File: config.mk
export PLATFORM = asap7
export DESIGN_NAME = stage5wb
export DESIGN_NICKNAME = d
export VERILOG_FILES = /design/src/rtl/stage5wb.sv
export SDC_FILE = /design/constraint.sdc
export NUM_CORES = 1
export LEC_CHECK = 0
export BUFFER_PORTS_ARGS = -buffer_cell BUFx3_ASAP7_75t_R
export CAP_MARGIN = 20
export CELL_PAD_IN_SITES_DETAIL_PLACEMENT = 1
export CELL_PAD_IN_SITES_GLOBAL_PLACEMENT = 1
export CORE_UTILIZATION = 48
export CORNER = TC
export CTS_CLUSTER_DIAMETER = 30
export DETAILED_ROUTE_END_ITERATION = 16
export GPL_ROUTABILITY_DRIVEN = 0
export HOLD_SLACK_MARGIN = 15.0
export PLACE_DENSITY = 0.84
export SYNTH_ARGS = -nofsm -noshare
export SYNTH_HDL_FRONTEND = slang
export SYNTH_SLANG_ARGS = --single-unit
File: constraint.sdc
# times in ps, capacitances in fF
create_clock -name clk -period 380 [get_ports clk]
set_clock_uncertainty 15 [all_clocks]
set_input_delay 57 -clock clk [delete_from_list [all_inputs] [get_ports clk]]
set_output_delay 57 -clock clk [all_outputs]
set_load 5 [all_outputs]
File: src/rtl/stage5wb.sv
// stage5wb: write-back stage with 16x24 register file, flags, retire counter, halt FSM.
// Ports: clk/rst, enable_in/out, pc/instr/result/flags in, two read ports, fwd_*, status.

package stage5wb_pkg;
    typedef logic [7:0] opc_t;
    localparam opc_t OPC_NOP    = 8'h00;
    localparam opc_t OPC_R_ADD  = 8'h01;
    localparam opc_t OPC_R_SUB  = 8'h02;
    localparam opc_t OPC_R_AND  = 8'h03;
    localparam opc_t OPC_I_ADDi = 8'h04;
    localparam opc_t OPC_R_LD   = 8'h10;
    localparam opc_t OPC_I_LDi  = 8'h11;
    localparam opc_t OPC_R_ST   = 8'h12;
    localparam opc_t OPC_I_STi  = 8'h13;
    localparam opc_t OPC_HLT    = 8'hFF;
endpackage

module stage5wb
    import stage5wb_pkg::*;
(
    input  logic        clk,
    input  logic        rst,
    input  logic        enable_in,
    output logic        enable_out,
    input  logic [23:0] pc_in,
    input  logic [23:0] instr_in,
    input  logic [23:0] result_in,
    input  logic [3:0]  flags_in,
    input  logic [3:0]  rd_addr_a,
    input  logic [3:0]  rd_addr_b,
    output logic [23:0] rd_data_a,
    output logic [23:0] rd_data_b,
    output logic        fwd_valid,
    output logic [3:0]  fwd_addr,
    output logic [23:0] fwd_data,
    output logic [3:0]  flags_out,
    output logic [31:0] retired_count,
    output logic [23:0] last_pc,
    output logic        halted
);

    typedef enum logic {RUN, HALTED} state_t;

    state_t      state_q;
    logic [23:0] rf_q [16];
    logic [3:0]  flags_q;
    logic [31:0] cnt_q;
    logic [23:0] pc_q;

    opc_t        opcode;
    logic [3:0]  rd;
    logic        accept;
    logic        op_wr;
    logic        op_flags;
    logic        is_hlt;
    logic        reg_wr;
    logic        unused_ok;

    assign opcode    = instr_in[23:16];
    assign rd        = instr_in[15:12];
    assign unused_ok = &{1'b0, instr_in[11:0]};

    // Classify the opcode: does it write a register, does it update flags.
    always_comb begin
        op_wr    = 1'b1;
        op_flags = 1'b1;
        is_hlt   = 1'b0;
        case (opcode)
            OPC_R_ST, OPC_I_STi, OPC_NOP: begin
                op_wr    = 1'b0;
                op_flags = 1'b0;
            end
            OPC_HLT: begin
                op_wr    = 1'b0;
                op_flags = 1'b0;
                is_hlt   = 1'b1;
            end
            OPC_R_LD, OPC_I_LDi: begin
                op_flags = 1'b0;
            end
            default: ;
        endcase
    end

    assign accept     = enable_in && (state_q == RUN);
    assign enable_out = accept;
    assign reg_wr     = accept && op_wr && (rd != 4'd0);

    assign fwd_valid = reg_wr;
    assign fwd_addr  = rd;
    assign fwd_data  = result_in;

    // Combinational read with write-through of the retiring result.
    function automatic logic [23:0] rd_port(input logic [3:0] a);
        if (a == 4'd0)
            return 24'd0;
        else if (reg_wr && (a == rd))
            return result_in;
        else
            return rf_q[a];
    endfunction

    assign rd_data_a = rd_port(rd_addr_a);
    assign rd_data_b = rd_port(rd_addr_b);

    assign flags_out     = flags_q;
    assign retired_count = cnt_q;
    assign last_pc       = pc_q;
    assign halted        = (state_q == HALTED);

    always_ff @(posedge clk) begin
        if (rst) begin
            for (int i = 0; i < 16; i++)
                rf_q[i] <= 24'd0;
            flags_q <= 4'd0;
            cnt_q   <= 32'd0;
            pc_q    <= 24'd0;
            state_q <= RUN;
        end else begin
            if (reg_wr)
                rf_q[rd] <= result_in;
            if (accept) begin
                cnt_q <= cnt_q + 32'd1;
                pc_q  <= pc_in;
                if (op_flags)
                    flags_q <= flags_in;
            end
            case (state_q)
                RUN:     if (accept && is_hlt) state_q <= HALTED;
                HALTED:  state_q <= HALTED;
                default: state_q <= RUN;
            endcase
        end
    end

endmodule
Word level (Yosys, flattened, before mapping)

Memories as Yosys holds them, arrays and structs flattened.
Index checks and enable logic that the tools add are counted.

Bits in registers: 61
Bits in writable memories: 384
Bits of input ports: 87
Output and inout port bits: 139
Word-level logic and storage cells: 45
Memories: 1

Memory list:

| name | depth | width | read ports | clocked after memory_dff | write ports | RTL line | source |
|---|---|---|---|---|---|---|---|
| rf_q | 16    | 24    | 2          | 0                        | 16          | 45       | `logic [23:0] rf_q [16];` |

Add/subtract/negate cells: 1
Eq/ne operators: 7
Multiplexer cells: 16
Bitwise gates (word level): 2
Reductions and logical operators: 14

Operators by type and width:

| kind                                                | number |
|---|---|
| 2-to-1 mux 24 bit                                   | 5 |
| adder 32 x 1 -> 32 bit, second input constant       | 1 |
| equality test 8 x 5 -> 1 bit, second input constant | 4 |
| OR reduction 24 bit                                 | 1 |
| 2-to-1 mux 1 bit                                    | 9 |
| equality test 4 bit                                 | 2 |
| equality test 8 bit, second input constant          | 1 |
| logical NOT 4 bit                                   | 2 |
| logical NOT 8 bit                                   | 1 |
| logical AND 1 bit                                   | 6 |
| OR reduction 6 bit                                  | 1 |
| 2-to-1 mux 4 bit                                    | 1 |
| nonzero test 4 bit                                  | 1 |
| OR reduction 4 bit                                  | 1 |
| NOT 1 bit                                           | 2 |
| one-hot mux 1 bit (2 select lines)                  | 1 |
| AND reduction 2 bit                                 | 1 |

Logic depth before layout (Yosys ltp)

Gate-level depths: netlist of the first run.

Word-level depth: 10
Depth in mapped cells: 10
Gate-level depth less buffers: 6

Least setup slack after synthesis of the first run

OpenSTA, ideal clock, no wires.

Path kind: input to output
Start: input port instr_in[15]
End: output port rd_data_b[12]
Data arrival time: 302.2 ps
Data required time: 308.0 ps
Slack: 5.8 ps
Cell stages on the path: 10
Buffers on the path: 4
Cells stage by stage: BUFx3 -> OR4x1 -> OAI21x1 -> OR3x1 -> BUFx6f -> INVx3 -> BUFx6f -> BUFx3 -> AND3x1 -> AO31x2

Cells in the longest elaborated chain, start to end: 5
Elaborated cells on any way between the ends: 6
Classes of those cells: eq/ne: 1; mux: 2; reduce/logical: 3

RTL lines:

| item                | RTL line | source |
|---|---|---|
| from (decl)         | 26       | `input logic [23:0] instr_in,` |
| nonzero test 4 bit  | 87       | `assign reg_wr = accept && op_wr && (rd != 4'd0);` |
| logical AND 1 bit   | 87       |  |
| named net fwd_valid | 33       | `output logic fwd_valid,` |
| logical AND 1 bit   | 97       | `else if (reg_wr && (a == rd))` |
| 2-to-1 mux 24 bit   | 97       |  |
| 2-to-1 mux 24 bit   | 95       | `if (a == 4'd0)` |
| to (decl)           | 32       | `output logic [23:0] rd_data_b,` |

The timed path passes the listed nets, and every way through them passes these cells.

Final worst setup path of the first run

Start: register state_q (netlist: halted)
End: output port rd_data_a[21]

Cells in the longest elaborated chain, start to end: 7

RTL lines:

| item                           | RTL line | source |
|---|---|---|
| from (decl)                    | 44       | `state_t state_q;` |
| from (signal assigned)         | 118      | `state_q <= RUN;` |
| from (signal assigned)         | 129      | `RUN: if (accept && is_hlt) state_q <= HALTED;` |
| from (signal assigned)         | 130      | `HALTED: state_q <= HALTED;` |
| NOT 1 bit                      | --       |  |
| logical AND 1 bit              | 85       | `assign accept = enable_in && (state_q == RUN);` |
| logical AND 1 bit (2 in a row) | 87       |  |
| logical AND 1 bit              | 97       |  |
| 2-to-1 mux 24 bit              | 97       |  |
| 2-to-1 mux 24 bit              | 95       |  |
| to (decl)                      | 31       | `output logic [23:0] rd_data_a,` |

Every way passes these cells.

==> run summary, run 1 <==
The clock transition at the register clock pins on the worst setup and hold paths after CTS works out to 18 ps. The critical path contains buffers and inverters numbering 4 combined. The logs give 31.58% for the sequential share of the synthesized area and 420.1 nW for the leakage power figure. By area the synthesized netlist is led by DFFHQNx1 32%, OA211x2 9.5%, NAND2x1 7.2%. After the last flow step, the layout net total stands at 3632. The count of clock tree sinks is 421. Combinational logic burns 22.4% of the power. At the pin with the least slew margin, the transition time is 225.5 ps. The run gives 226 as the number of top-level pins. The logs give 1 for the number of H-tree levels and 4.841 mV for the worst-case vdd ir drop. Setup repair after global routing could not meet its margin everywhere. The checks that failed: setup timing. Summed over all nets, the switching power comes to 923.0 uW. The run gives 2.153 GHz as the upper clock frequency limit. The die covers 927.7 um^2. The worst path uses 122.2% of the clock period. The worst setup path is launched from a flop. The core region is 805.3 um^2.

After the first detailed-routing iteration, the DRC count stood at 837. The number of hold violations in the final report was 0; the number of placement rows was 105. The tools report the library cell used as clock root buffer as BUFx8. For this run, design rule violations remaining after detail routing come to 0. After global routing the overflow that remains totals 0. The slowest stage of the critical path is the DFFHQNx1 cell. Once detail routing completed, the nets flagged for antenna violations numbered 0.

The pre-antenna-repair detailed-routing pass consisted of 5 iterations. The setup slack of the critical path after layout came out at -84.41 ps. The max-cap check violation count is 0. At the worst endpoint, the arrival time is 392 ps. The area share of the largest cell type after synthesis was 31.58%; the detailed-route wire length per cell was 3.610 um. The maximum fanout count along the critical path came out at 7. For this run, asynchronously set or reset flops after synthesis account for 0%. Path type of the worst min-delay path: in -> reg.

The minimum period implied by the final worst setup slack is 464.4 ps. The first global-routing pass estimated 19540 um of wire. The setup path with the least slack is of type reg -> out. In this run the horizontal extent of the chip is 30.46 um. Core occupancy in the finished layout: 54.07%.

TritonCTS built the clock tree. The logs give 3 for the worst-case clock buffer depth and 0 for the number of diodes added for antenna fixing. The run finished, with violations left. Ranked by instance count, the synthesized netlist is headed by 421 x DFFHQNx1, 352 x BUFx2, 320 x NAND2x1. Of the total power, the clock network draws 33.8%. The tools report the starting utilization of the core area as 48.28%. Grouping stages by cell kind, the critical path spends the most delay in simple AND/OR/NAND/NOR gates.

From bottom edge to top edge, the die measures 30.46 um. The tools report the maximum number of pins on one net before global-route repair as 76. Synthesis inferred 421 register bits. The biggest cell delay along the critical path works out to 59 ps. Sequential cells account for 43.8% of the total power. The logs give 8950 um for the placed wire-length estimate and 5700 for the number of fill cells. The vias after detailed routing was 34630; the fraction of final layout cells sized beyond drive strength 1 was 36.27%.

The switching share of power was 29.52%. The cell repeated most along the worst path was BUFx6f. The internal portion of the total power is 2.203 mW. The run gives 17.18% as the total global-route track usage.

Dividing the detail-routed via count by the number of cells gives 9.054. The number of port buffers works out to 213. The count of mapped cells out of synthesis is 3325, and the via count of the first global-routing pass is 31690. The kind of end point of the critical path is an output port. By instance count, the leading cell after synthesis is DFFHQNx1. In the final timing run, aggregate negative setup slack is -4134 ps. The data required time of the worst path came out at 308 ps. From synthesis to final layout, the design area changed by 11.99%. After detailed routing, the total wire length is 13810 um. Counting the buffers created by CTS gives 25. For this design the ratio of total power to cell area is 7182 nW/um^2.

The number of nets in the synthesized netlist is 3412. The post-synthesis average cell area came out at 0.1169 um^2. The tools report the post-synth design cell area as 388.7 um^2. DFFHQNx1 takes more of the synthesized area than any other cell. The tools report the worst max-slew margin expressed relative to the limit as 29.54%. Clock latency of the later-clocked register in the worst-skew pair: 99 ps. The final count of pins violating max slew is 0. The signal on the critical path passes through NAND2x1 > AO21x1 > OR3x2 > INVx4 > BUFx12f > BUFx6f > AND3x1 > AO31x2 > BUFx6f. The netlist uses 33 different library cells.

The tools report the count of warnings emitted by yosys as 1. Setup violations remaining at the end of the flow were counted as 76. For this run, the leading register cell type out of synthesis is DFFHQNx1.
[registers in the layout, indices dropped and copies added, names as in the netlist]
name	cells
halted	1
rf_q	360
last_pc	24
flags_out	4
retired_count	32
[placed cells by master (no fill, tap or decap), drive strengths merged, types with 12 or more instances in the layout]
| cell | synthesis | final |
|---|---|---|
| AO21 | 268 | 268 |
| OA21 | 201 | 201 |
| NAND2 | 322 | 322 |
| AO32 | 32 | 32 |
| XNOR2 | 19 | 19 |
| OAI21 | 21 | 21 |
| NOR2 | 285 | 285 |
| OR2 | 34 | 34 |
| BUF | 382 | 614 |
| AOI22 | 18 | 18 |
| OR5 | 12 | 12 |
| AND2 | 48 | 48 |
| OAI22 | 72 | 72 |
| OA22 | 23 | 23 |
| OR3 | 107 | 107 |
| AO31 | 24 | 24 |
| INV | 310 | 315 |
| OA211 | 318 | 318 |
| OR4 | 111 | 111 |
| AO221 | 28 | 28 |
| DFFHQN | 421 | 421 |
| AND3 | 251 | 251 |
[power by group through the flow]
stage | logic (mW) | registers [mW] | clock network, mW
floorplan | 0.466 | 1.41 | 0
global placement | 0.628 | 1.42 | 0
detailed placement | 0.637 | 1.42 | 0
CTS | 0.686 | 1.37 | 1.04
global route | 0.715 | 1.37 | 1.08
finish | 0.700 | 1.37 | 1.06
[worst reg2reg max path: stages, from the launching register on]
cell      delay, ps
DFFHQNx1         59
NAND2x1          15
AO21x1           27
OR3x2            45
BUFx3            35
BUFx12f          27
BUFx3            24
BUFx6f           24
OR4x1           102
OA21x2           20
[cell type report]
class                      count  area [um^2]  area share, %
inverter                     310        13.62          3.128
sequential                   421        122.8          28.20
multi-input combinational   2212        223.9          51.42
clock inverter                 5       0.4666         0.1072
clock buffer                  39        10.07          2.314
timing repair buffer         575        56.92          13.07
tap                          263        7.669          1.761
[per-layer routing]
metal	global-route usage [%]	wire, um	share of wire [%]	vias up
M3	36.84	6897	50	3244
M1	-	-	-	11970
M4	5.477	2224	16	371
M6	0	12	0.087	0
M5	3.175	414	3.0	10
M7	0	0	0	-
M2	37.62	4261	31	19040
[logic make-up after synthesis]
family | count (synthesis) | share of synthesized area [%]
xor gates and xnor gates | 21 | 0.8701
AOI/OAI and AO/OA | 1014 | 29.62
buffers and inverters | 692 | 10.85
DFF | 421 | 31.58
and+or+nand+nor | 1177 | 27.08
[final timing paths]
kind	startpoint	depth (start not counted)	slack, ps	end
worst max-delay path	halted	9	-84	rd_data_a[21]
worst min-delay path	result_in[1]	4	20	rf_q[12][1]
worst max register to register	halted	9	-21	rf_q[12][11]
worst min register to register	rf_q[13][4]	2	54	rf_q[13][4]
[what timing repair did]
action                                  CTS  global route
hold buffers                            124             0
cloned                                    2             1
resized for setup                        80             6
pin swaps                                 8             4
endpoints found under the setup margin   49            71
endpoints found under the hold margin   310             0
setup buffers                             9             3
[metrics by stage]
| step | worst slack, ps | instances | instance area (um^2) | total power, mW | hold slack, ps |
|---|---|---|---|---|---|
| floorplan | 5.828 | 3325 | 388.7 | 1.879 | 50.87 |
| global route | -91.79 | 3825 | 435.4 | 3.167 | 15.92 |
| finish | -84.41 | 3825 | 435.4 | 3.127 | 19.78 |
| detailed placement | -32.49 | 3644 | 411.9 | 2.052 | 53.52 |
| CTS | -83.09 | 3823 | 435.0 | 3.103 | 15.27 |
| global placement | -30.78 | 3644 | 411.9 | 2.043 | 52.98 |
No activity file was read; power rests on OpenSTA's default activity.
==> run 2, diff against run 1 <==
Settings changed: CORE_ASPECT_RATIO from default to 1.5.
==> run 2 against run 1 <==
Effect of this change:
- the flow finishes with violations (slew limit, setup timing)
- global-route usage rose by 0.22 points
- clock power fell by 4%
- final cell count rose by 1.2%
- non-clock buffer count rose by 52
- critical path depth did not move
- via count rose by 0.32%
- total power fell by 0.76%
- combinational power rose by 2%
- worst setup slack got worse by 8.3 ps
- critical path type unchanged
- critical endpoint is now rd_data_a[3]
- highest routed layer is now M7
==> run summary, run 2 (synthesis results as in run 1) <==
The run finished, with violations left. The checks that failed: slew limit, setup timing. The worst max-slew margin expressed relative to the limit came out at -1.548% (-31 points).

Max-cap check violation count: 0 (unchanged). Vias after detailed routing: 34740 (+0.32%). For the maximum number of pins on one net before global-route repair, the log shows 95 (+25%). STA classifies the critical path startpoint as a flop.

The number of search-and-repair iterations in the first detailed-routing pass is 5 (unchanged). Minimum period implied by the final worst setup slack: 472.8 ps (+8.349 ps). The leakage power figure is 429.4 nW (+2.2%).

For the DRC violation count after routing, the log shows 0 (unchanged). The register containing the most flip-flops in the final layout is rf_q. The logs give 19.32 ps (-0.4661 ps) for the final-layout worst hold slack and 19740 um (+1.1%) for the wire length of the first global-routing pass.

The standard cell core area was 800.6 um^2 (-0.58%). The final count of pins violating max slew was 12 (+12). Setup repair after global routing could not meet its margin everywhere.

The clock transition at the register clock pins on the worst setup and hold paths after CTS is 18 ps (about the same), and the via count of the first global-routing pass is 31930 (+0.74%). The logs give -4241 ps (-106.5 ps) for the total negative slack for setup checks and 226 (unchanged) for the number of top-level pins. The number of hold violations in the final report is 0 (unchanged), and the clock buffer count from CTS is 24 (-4.0%).

The initial DRC count is 660 (-21%). The die boundary height works out to 36.85 um (+21%). The final net count was 3683 (+1.4%). The setup slack of the critical path after layout was -92.76 ps (-8.349 ps); the total power density per cell area was 7035 nW/um^2 (-2.0%). Leading cell type in the layout, fill and taps excluded: DFFHQNx1. Detailed-route vias per instance: 8.977 (-0.85%). In the layout the commonest cells are 421 x DFFHQNx1, 339 x BUFx3, 320 x NAND2x1. The detailed-route wire length per cell came out at 3.618 um (+0.21%).

The number of fill cells is 5658 (-0.74%), and the chip width is 25.24 um (-17%). The count of clock tree sinks is 421 (unchanged). The number of port buffers was 213 (unchanged). The residual antenna-violating net count after detailed routing came out at 0 (unchanged). The total placed instance area was 415.9 um^2 (+0.98%); the final setup violation count was 49 (-36%). Worst endpoint data arrival time: 401 ps (+8 ps). CTS placed an instance of BUFx8 at the clock tree root.

The post-route standard cell area excluding fillers was 441.1 um^2 (+1.3%); the total wire length was 14000 um (+1.4%). The area growth from synthesis to layout came out at 13.46%. The kind of critical path is reg -> out. The upper clock frequency limit came out at 2.115 GHz (-1.8%). The tools report the die area as 930.0 um^2 (+0.25%).

The number of diodes added for antenna fixing came out at 0 (unchanged). The path type of the worst min-delay path is in -> reg. The ratio of final minimum period to clock period was 124.4% (+2.2 points). For the placed wire-length estimate, the log shows 9421 um (+5.3%).

The run gives 3 (unchanged) as the worst-case clock buffer depth. The number of flip-flops in the largest register works out to 360 (unchanged). The tools report the overall power after layout as 3.103 mW (-0.76%). The tools report the kind of end point of the critical path as an output port.

The slew at the pin closest to its max-slew limit is 325.0 ps (+99.47 ps), and the clock latency of the later-clocked register in the worst-skew pair is 100 ps (about the same). TritonCTS built the clock tree. The tools report the number of placement rows as 128 (+22%). The maximum fanout count along the critical path is 6 (-1). The fraction of final layout cells sized beyond drive strength 1 works out to 37.19% (+0.92 points). The tools report the number of H-tree levels as 1 (unchanged). Worst slack at placement: -39.06 ps (-6.567 ps). The starting utilization of the core area was 48.56% (+0.28 points). The remaining global-route overflow is 0 (unchanged), and the data required time of the worst path is 308 ps (about the same). The worst-case vdd ir drop is 3.344 mV (-31%), and the total global-route track usage is 17.39% (+0.22 points).
==> run 2: cell types whose count changed in the layout (fill, tap and decap cells not counted), sizes merged <==
cell     change
BUF         +50
CKINVDC      +2
==> run 2: cell type report <==
class / count / area, um^2 / area share [%]
Clock buffer: 37 / 9.215 / 2.089
Clock inverter: 7 / 1.166 / 0.2644
Inverter: 310 / 13.62 / 3.087
Multi-Input combinational cell: 2212 / 223.9 / 50.75
Sequential cell: 421 / 122.8 / 27.83
Tap cell: 256 / 7.465 / 1.692
Timing Repair Buffer: 627 / 62.99 / 14.28
==> run 2: layer usage <==
layer	GRT usage, %	wire length (um)	vias to the layer above
M7	0.1014	21	-
M6	0	4	14
M5	5.764	736	17
M4	4.884	1999	480
M3	38.59	7167	3005
M2	34.84	4072	19150
M1	-	-	12070
==> run 2: path summary, 6_finish.rpt <==
check,startpoint,cells past startpoint,slack (ps),endpoint
setup / recovery,halted,9,-93,rd_data_a[3]
hold / removal,result_in[15],3,19,rf_q[9][15]
setup reg to reg,halted,10,5,rf_q[8][11]
hold reg to reg,rf_q[5][20],2,53,rf_q[5][20]
==> run 2: repair_timing <==
item / 4_1_cts / 5_1_grt
pin swaps: 3 / 18
endpoints found under the setup margin: 49 / 49
gates resized for setup: 81 / 25
setup buffers: 4 / 10
hold endpoints to repair: 351 / 0
hold buffers: 133 / 0
gates cloned: 1 / 1
==> run 2: through the flow <==
stage                     cells  utilization, %
after floorplan            3325               -
after global placement     3677           51.95
after detailed placement   3677           51.95
after CTS                  3859           54.84
after global routing       3870           55.09
final                      3870           55.09
==> run 2: power breakdown <==
group,switching [mW],total [mW],internal [mW]
Combinational,0.406,0.717,0.310
Sequential,0.0227,1.37,1.35
Clock,0.503,1.02,0.515
Total,0.932,3.10,2.17
==> run 2: critical path: stages (launching register included) <==
cell and delay, ps:
DFFHQNx1 59, NAND2x1 15, AO21x1 28, OR3x2 49
INVx4 23, BUFx6f 26, BUFx6f 18, AND3x1 26
AO31x2 30, BUFx6f 22
==> run 3, diff against run 2 <==
Settings changed: RECOVER_POWER from default to 100.
==> run 3 against run 2 <==
Effect of this change:
- total power about the same
- register-to-register slack got worse by 25 ps
- critical path depth unchanged
- sequential cell count unchanged
- core utilization decreased by 0.053 points
- final cell count unchanged
- the flow finishes with violations (setup timing)
- combinational power about the same
- final area about the same
- clock power about the same
- via count increased by 0.28%
- global-route usage unchanged
- fmax increased by 0.23%
==> run summary, run 3 (synthesis results as in run 1) <==
The run finished, with violations left. The checks that failed: setup timing. The run gives 428.4 nW (-0.22%) as the leakage power figure. The leading cell type in the layout, fill and taps excluded is DFFHQNx1. The endpoint identified for the worst register-to-register timing path is rf_q[11][0]. The tools report the footprint of the multi-input gates as 223.9 um^2 (unchanged). Clock tree synthesis selected as its root buffer the cell BUFx8.

The number of flip-flops in the largest register came out at 360 (unchanged). The tools report the number of hold violations in the final report as 0 (unchanged). The sequential cell area is 122.8 um^2 (unchanged), and the depth of the critical timing path with buffers and inverters included is 9 (unchanged). The number of H-tree levels came out at 1 (unchanged). TritonCTS built the clock tree. The worst-case clock buffer depth was 3 (unchanged).

The worst setup path is captured at an output port. The chip width works out to 25.24 um (unchanged). The top cell family by delay on the critical path was simple AND/OR/NAND/NOR gates. The via count of the first global-routing pass was 31930 (unchanged).

For the residual antenna-violating net count after detailed routing, the log shows 0 (unchanged). Total placed instance area: 415.9 um^2 (unchanged). The tools report the DRC violation count after routing as 0 (unchanged). Detailed-route vias per instance: 9.003 (+0.28%).

The logs give 0 (unchanged) for the remaining global-route overflow and 2.120 GHz (+0.23%) for the upper clock frequency limit. The total buffers and inverters traversed by the critical path is 4 (unchanged), and the number of search-and-repair iterations in the first detailed-routing pass is 5 (unchanged). The number of port buffers came out at 213 (unchanged). Worst-case vdd ir drop: 3.323 mV (-0.62%).

The vias after detailed routing is 34840 (+0.28%), and the biggest cell delay along the critical path is 59 ps (about the same). The wire length of the first global-routing pass is 19740 um (unchanged), and the worst endpoint data arrival time is 400 ps (about the same). The tools report the final net count as 3683 (unchanged). The cell that appears most often on the critical path is BUFx6f.

The number of top-level pins is 226 (unchanged). The count of clock tree sinks was 421 (unchanged). The worst max-slew margin expressed relative to the limit came out at 0.4051% (+2.0 points). The clock latency of the later-clocked register in the worst-skew pair is 100 ps (about the same), and the number of fill cells is 5666 (+0.14%). The total global-route track usage was 17.39% (unchanged).

The cell with the largest stage delay on the worst path is DFFHQNx1. The tools report the clock buffer count from CTS as 24 (unchanged). The fraction of final layout cells sized beyond drive strength 1 was 37.19% (unchanged). The post-layout instance count excluding filler cells was 3870 (unchanged); the number of placement rows was 128 (unchanged). The slew at the pin closest to its max-slew limit works out to 318.7 ps (-6.251 ps). The critical path goes through NAND2x1 > AO21x1 > OR3x2 > INVx4 > BUFx6f > BUFx6f > AND3x1 > AO31x2 > BUFx6f.

Placed wire-length estimate: 9421 um (unchanged). In the layout the commonest cells are 421 x DFFHQNx1, 320 x NAND2x1, 318 x OA211x2. The number of diodes added for antenna fixing came out at 0 (unchanged). The die boundary height works out to 36.85 um (unchanged). The logs give 0 (unchanged) for the max-cap check violation count and -5199 ps (-958.1 ps) for the total negative slack for setup checks. The starting utilization of the core area is 48.56% (unchanged), and the area growth from synthesis to layout is 13.35% (about the same). Setup repair after global routing could not meet its margin everywhere. The maximum number of pins on one net before global-route repair is 95 (unchanged), and the minimum period implied by the final worst setup slack is 471.7 ps (-1.098 ps). Initial DRC count: 676 (+2.4%). STA classifies the critical path startpoint as a flop. The run gives 800.6 um^2 (unchanged) as the standard cell core area.

The tightest min-delay check is of the in -> reg type. The count of placed standard cells including taps is 3677 (unchanged), and the die area is 930.0 um^2 (unchanged). Worst setup slack for register-to-register paths: -21 ps (-25 ps). The detailed-route wire length per cell was 3.622 um (+0.11%). The setup slack of the critical path after layout came out at -91.66 ps (+1.098 ps). In this run the worst setup path terminates at rd_data_a[3]. The setup path with the least slack is of type reg -> out. The run gives 440.7 um^2 (about the same) as the post-route standard cell area excluding fillers.

The total power density per cell area was 7038 nW/um^2 (about the same). Depth of the most critical reg-to-reg path: 9 (-1). The start point of the critical path is halted. The final count of pins violating max slew is 0 (-12), and the ratio of final minimum period to clock period is 124.1% (-0.29 points). The reg-to-reg critical path startpoint is halted.

The maximum fanout count along the critical path came out at 6 (unchanged). The total wire length is 14020 um (+0.11%), and the data required time of the worst path is 308 ps (about the same). The register containing the most flip-flops in the final layout was rf_q.

The clock transition at the register clock pins on the worst setup and hold paths after CTS is 18 ps (about the same), and the final setup violation count is 180 (+270%).
-- run 3: worst min-delay path, cell delays in order --
cell    delay, ps
BUFx3          20
BUFx2          38
OA21x2         31
-- run 3: through the flow --
| step | hold WS (ps) | utilization (%) | setup slack [ps] | power [mW] |
|---|---|---|---|---|
| after floorplan | 50.87 | - | 5.828 | 1.879 |
| after global placement | 52.35 | 51.95 | -38.46 | 2.055 |
| after detailed placement | 53.33 | 51.95 | -39.06 | 2.063 |
| after CTS | 15.07 | 54.84 | -96.29 | 3.077 |
| after global routing | 16.53 | 55.04 | -103.0 | 3.143 |
| final | 23.31 | 55.04 | -91.66 | 3.101 |
-- run 3: worst min-delay path by stage --
stage,startpoint,to,cells past startpoint
floorplan,rf_q[5][23],rf_q[5][23],2
global placement,rf_q[5][3],rf_q[5][3],2
detailed placement,rf_q[5][22],rf_q[5][22],2
CTS,result_in[15],rf_q[9][15],3
global route,result_in[3],rf_q[13][3],3
finish,result_in[3],rf_q[13][3],3
-- run 3: routing by layer --
metal / vias to the layer above / global-route usage (%) / routed length, um
M7: - / 0.1014 / 16
M6: 6 / 0 / 6
M5: 10 / 5.764 / 743
M4: 492 / 4.884 / 2016
M3: 3064 / 38.59 / 7176
M2: 19200 / 34.84 / 4058
M1: 12070 / - / -
-- run 3: area by class of cell --
type | instances | area share, %
Multi-Input combinational cell | 2212 | 50.80
Sequential cell | 421 | 27.86
Timing Repair Buffer | 627 | 14.20
Inverter | 310 | 3.090
Clock buffer | 37 | 2.091
Tap cell | 256 | 1.694
Clock inverter | 7 | 0.2647
-- run 3: timing repair --
| action | in CTS | in global routing |
|---|---|---|
| hold buffers | 133 | 0 |
| gates resized for setup | 81 | 25 |
| cloned | 1 | 1 |
| pin swaps | 3 | 18 |
| setup endpoints to repair | 49 | 49 |
| setup buffers | 4 | 10 |
| endpoints found under the hold margin | 351 | 0 |
-- run 3: power breakdown --
part	leakage (nW)	switching, mW	internal, mW
logic	321	0.406	0.309
clock network	15.1	0.503	0.515
registers	92.6	0.0228	1.35
total	428	0.932	2.17
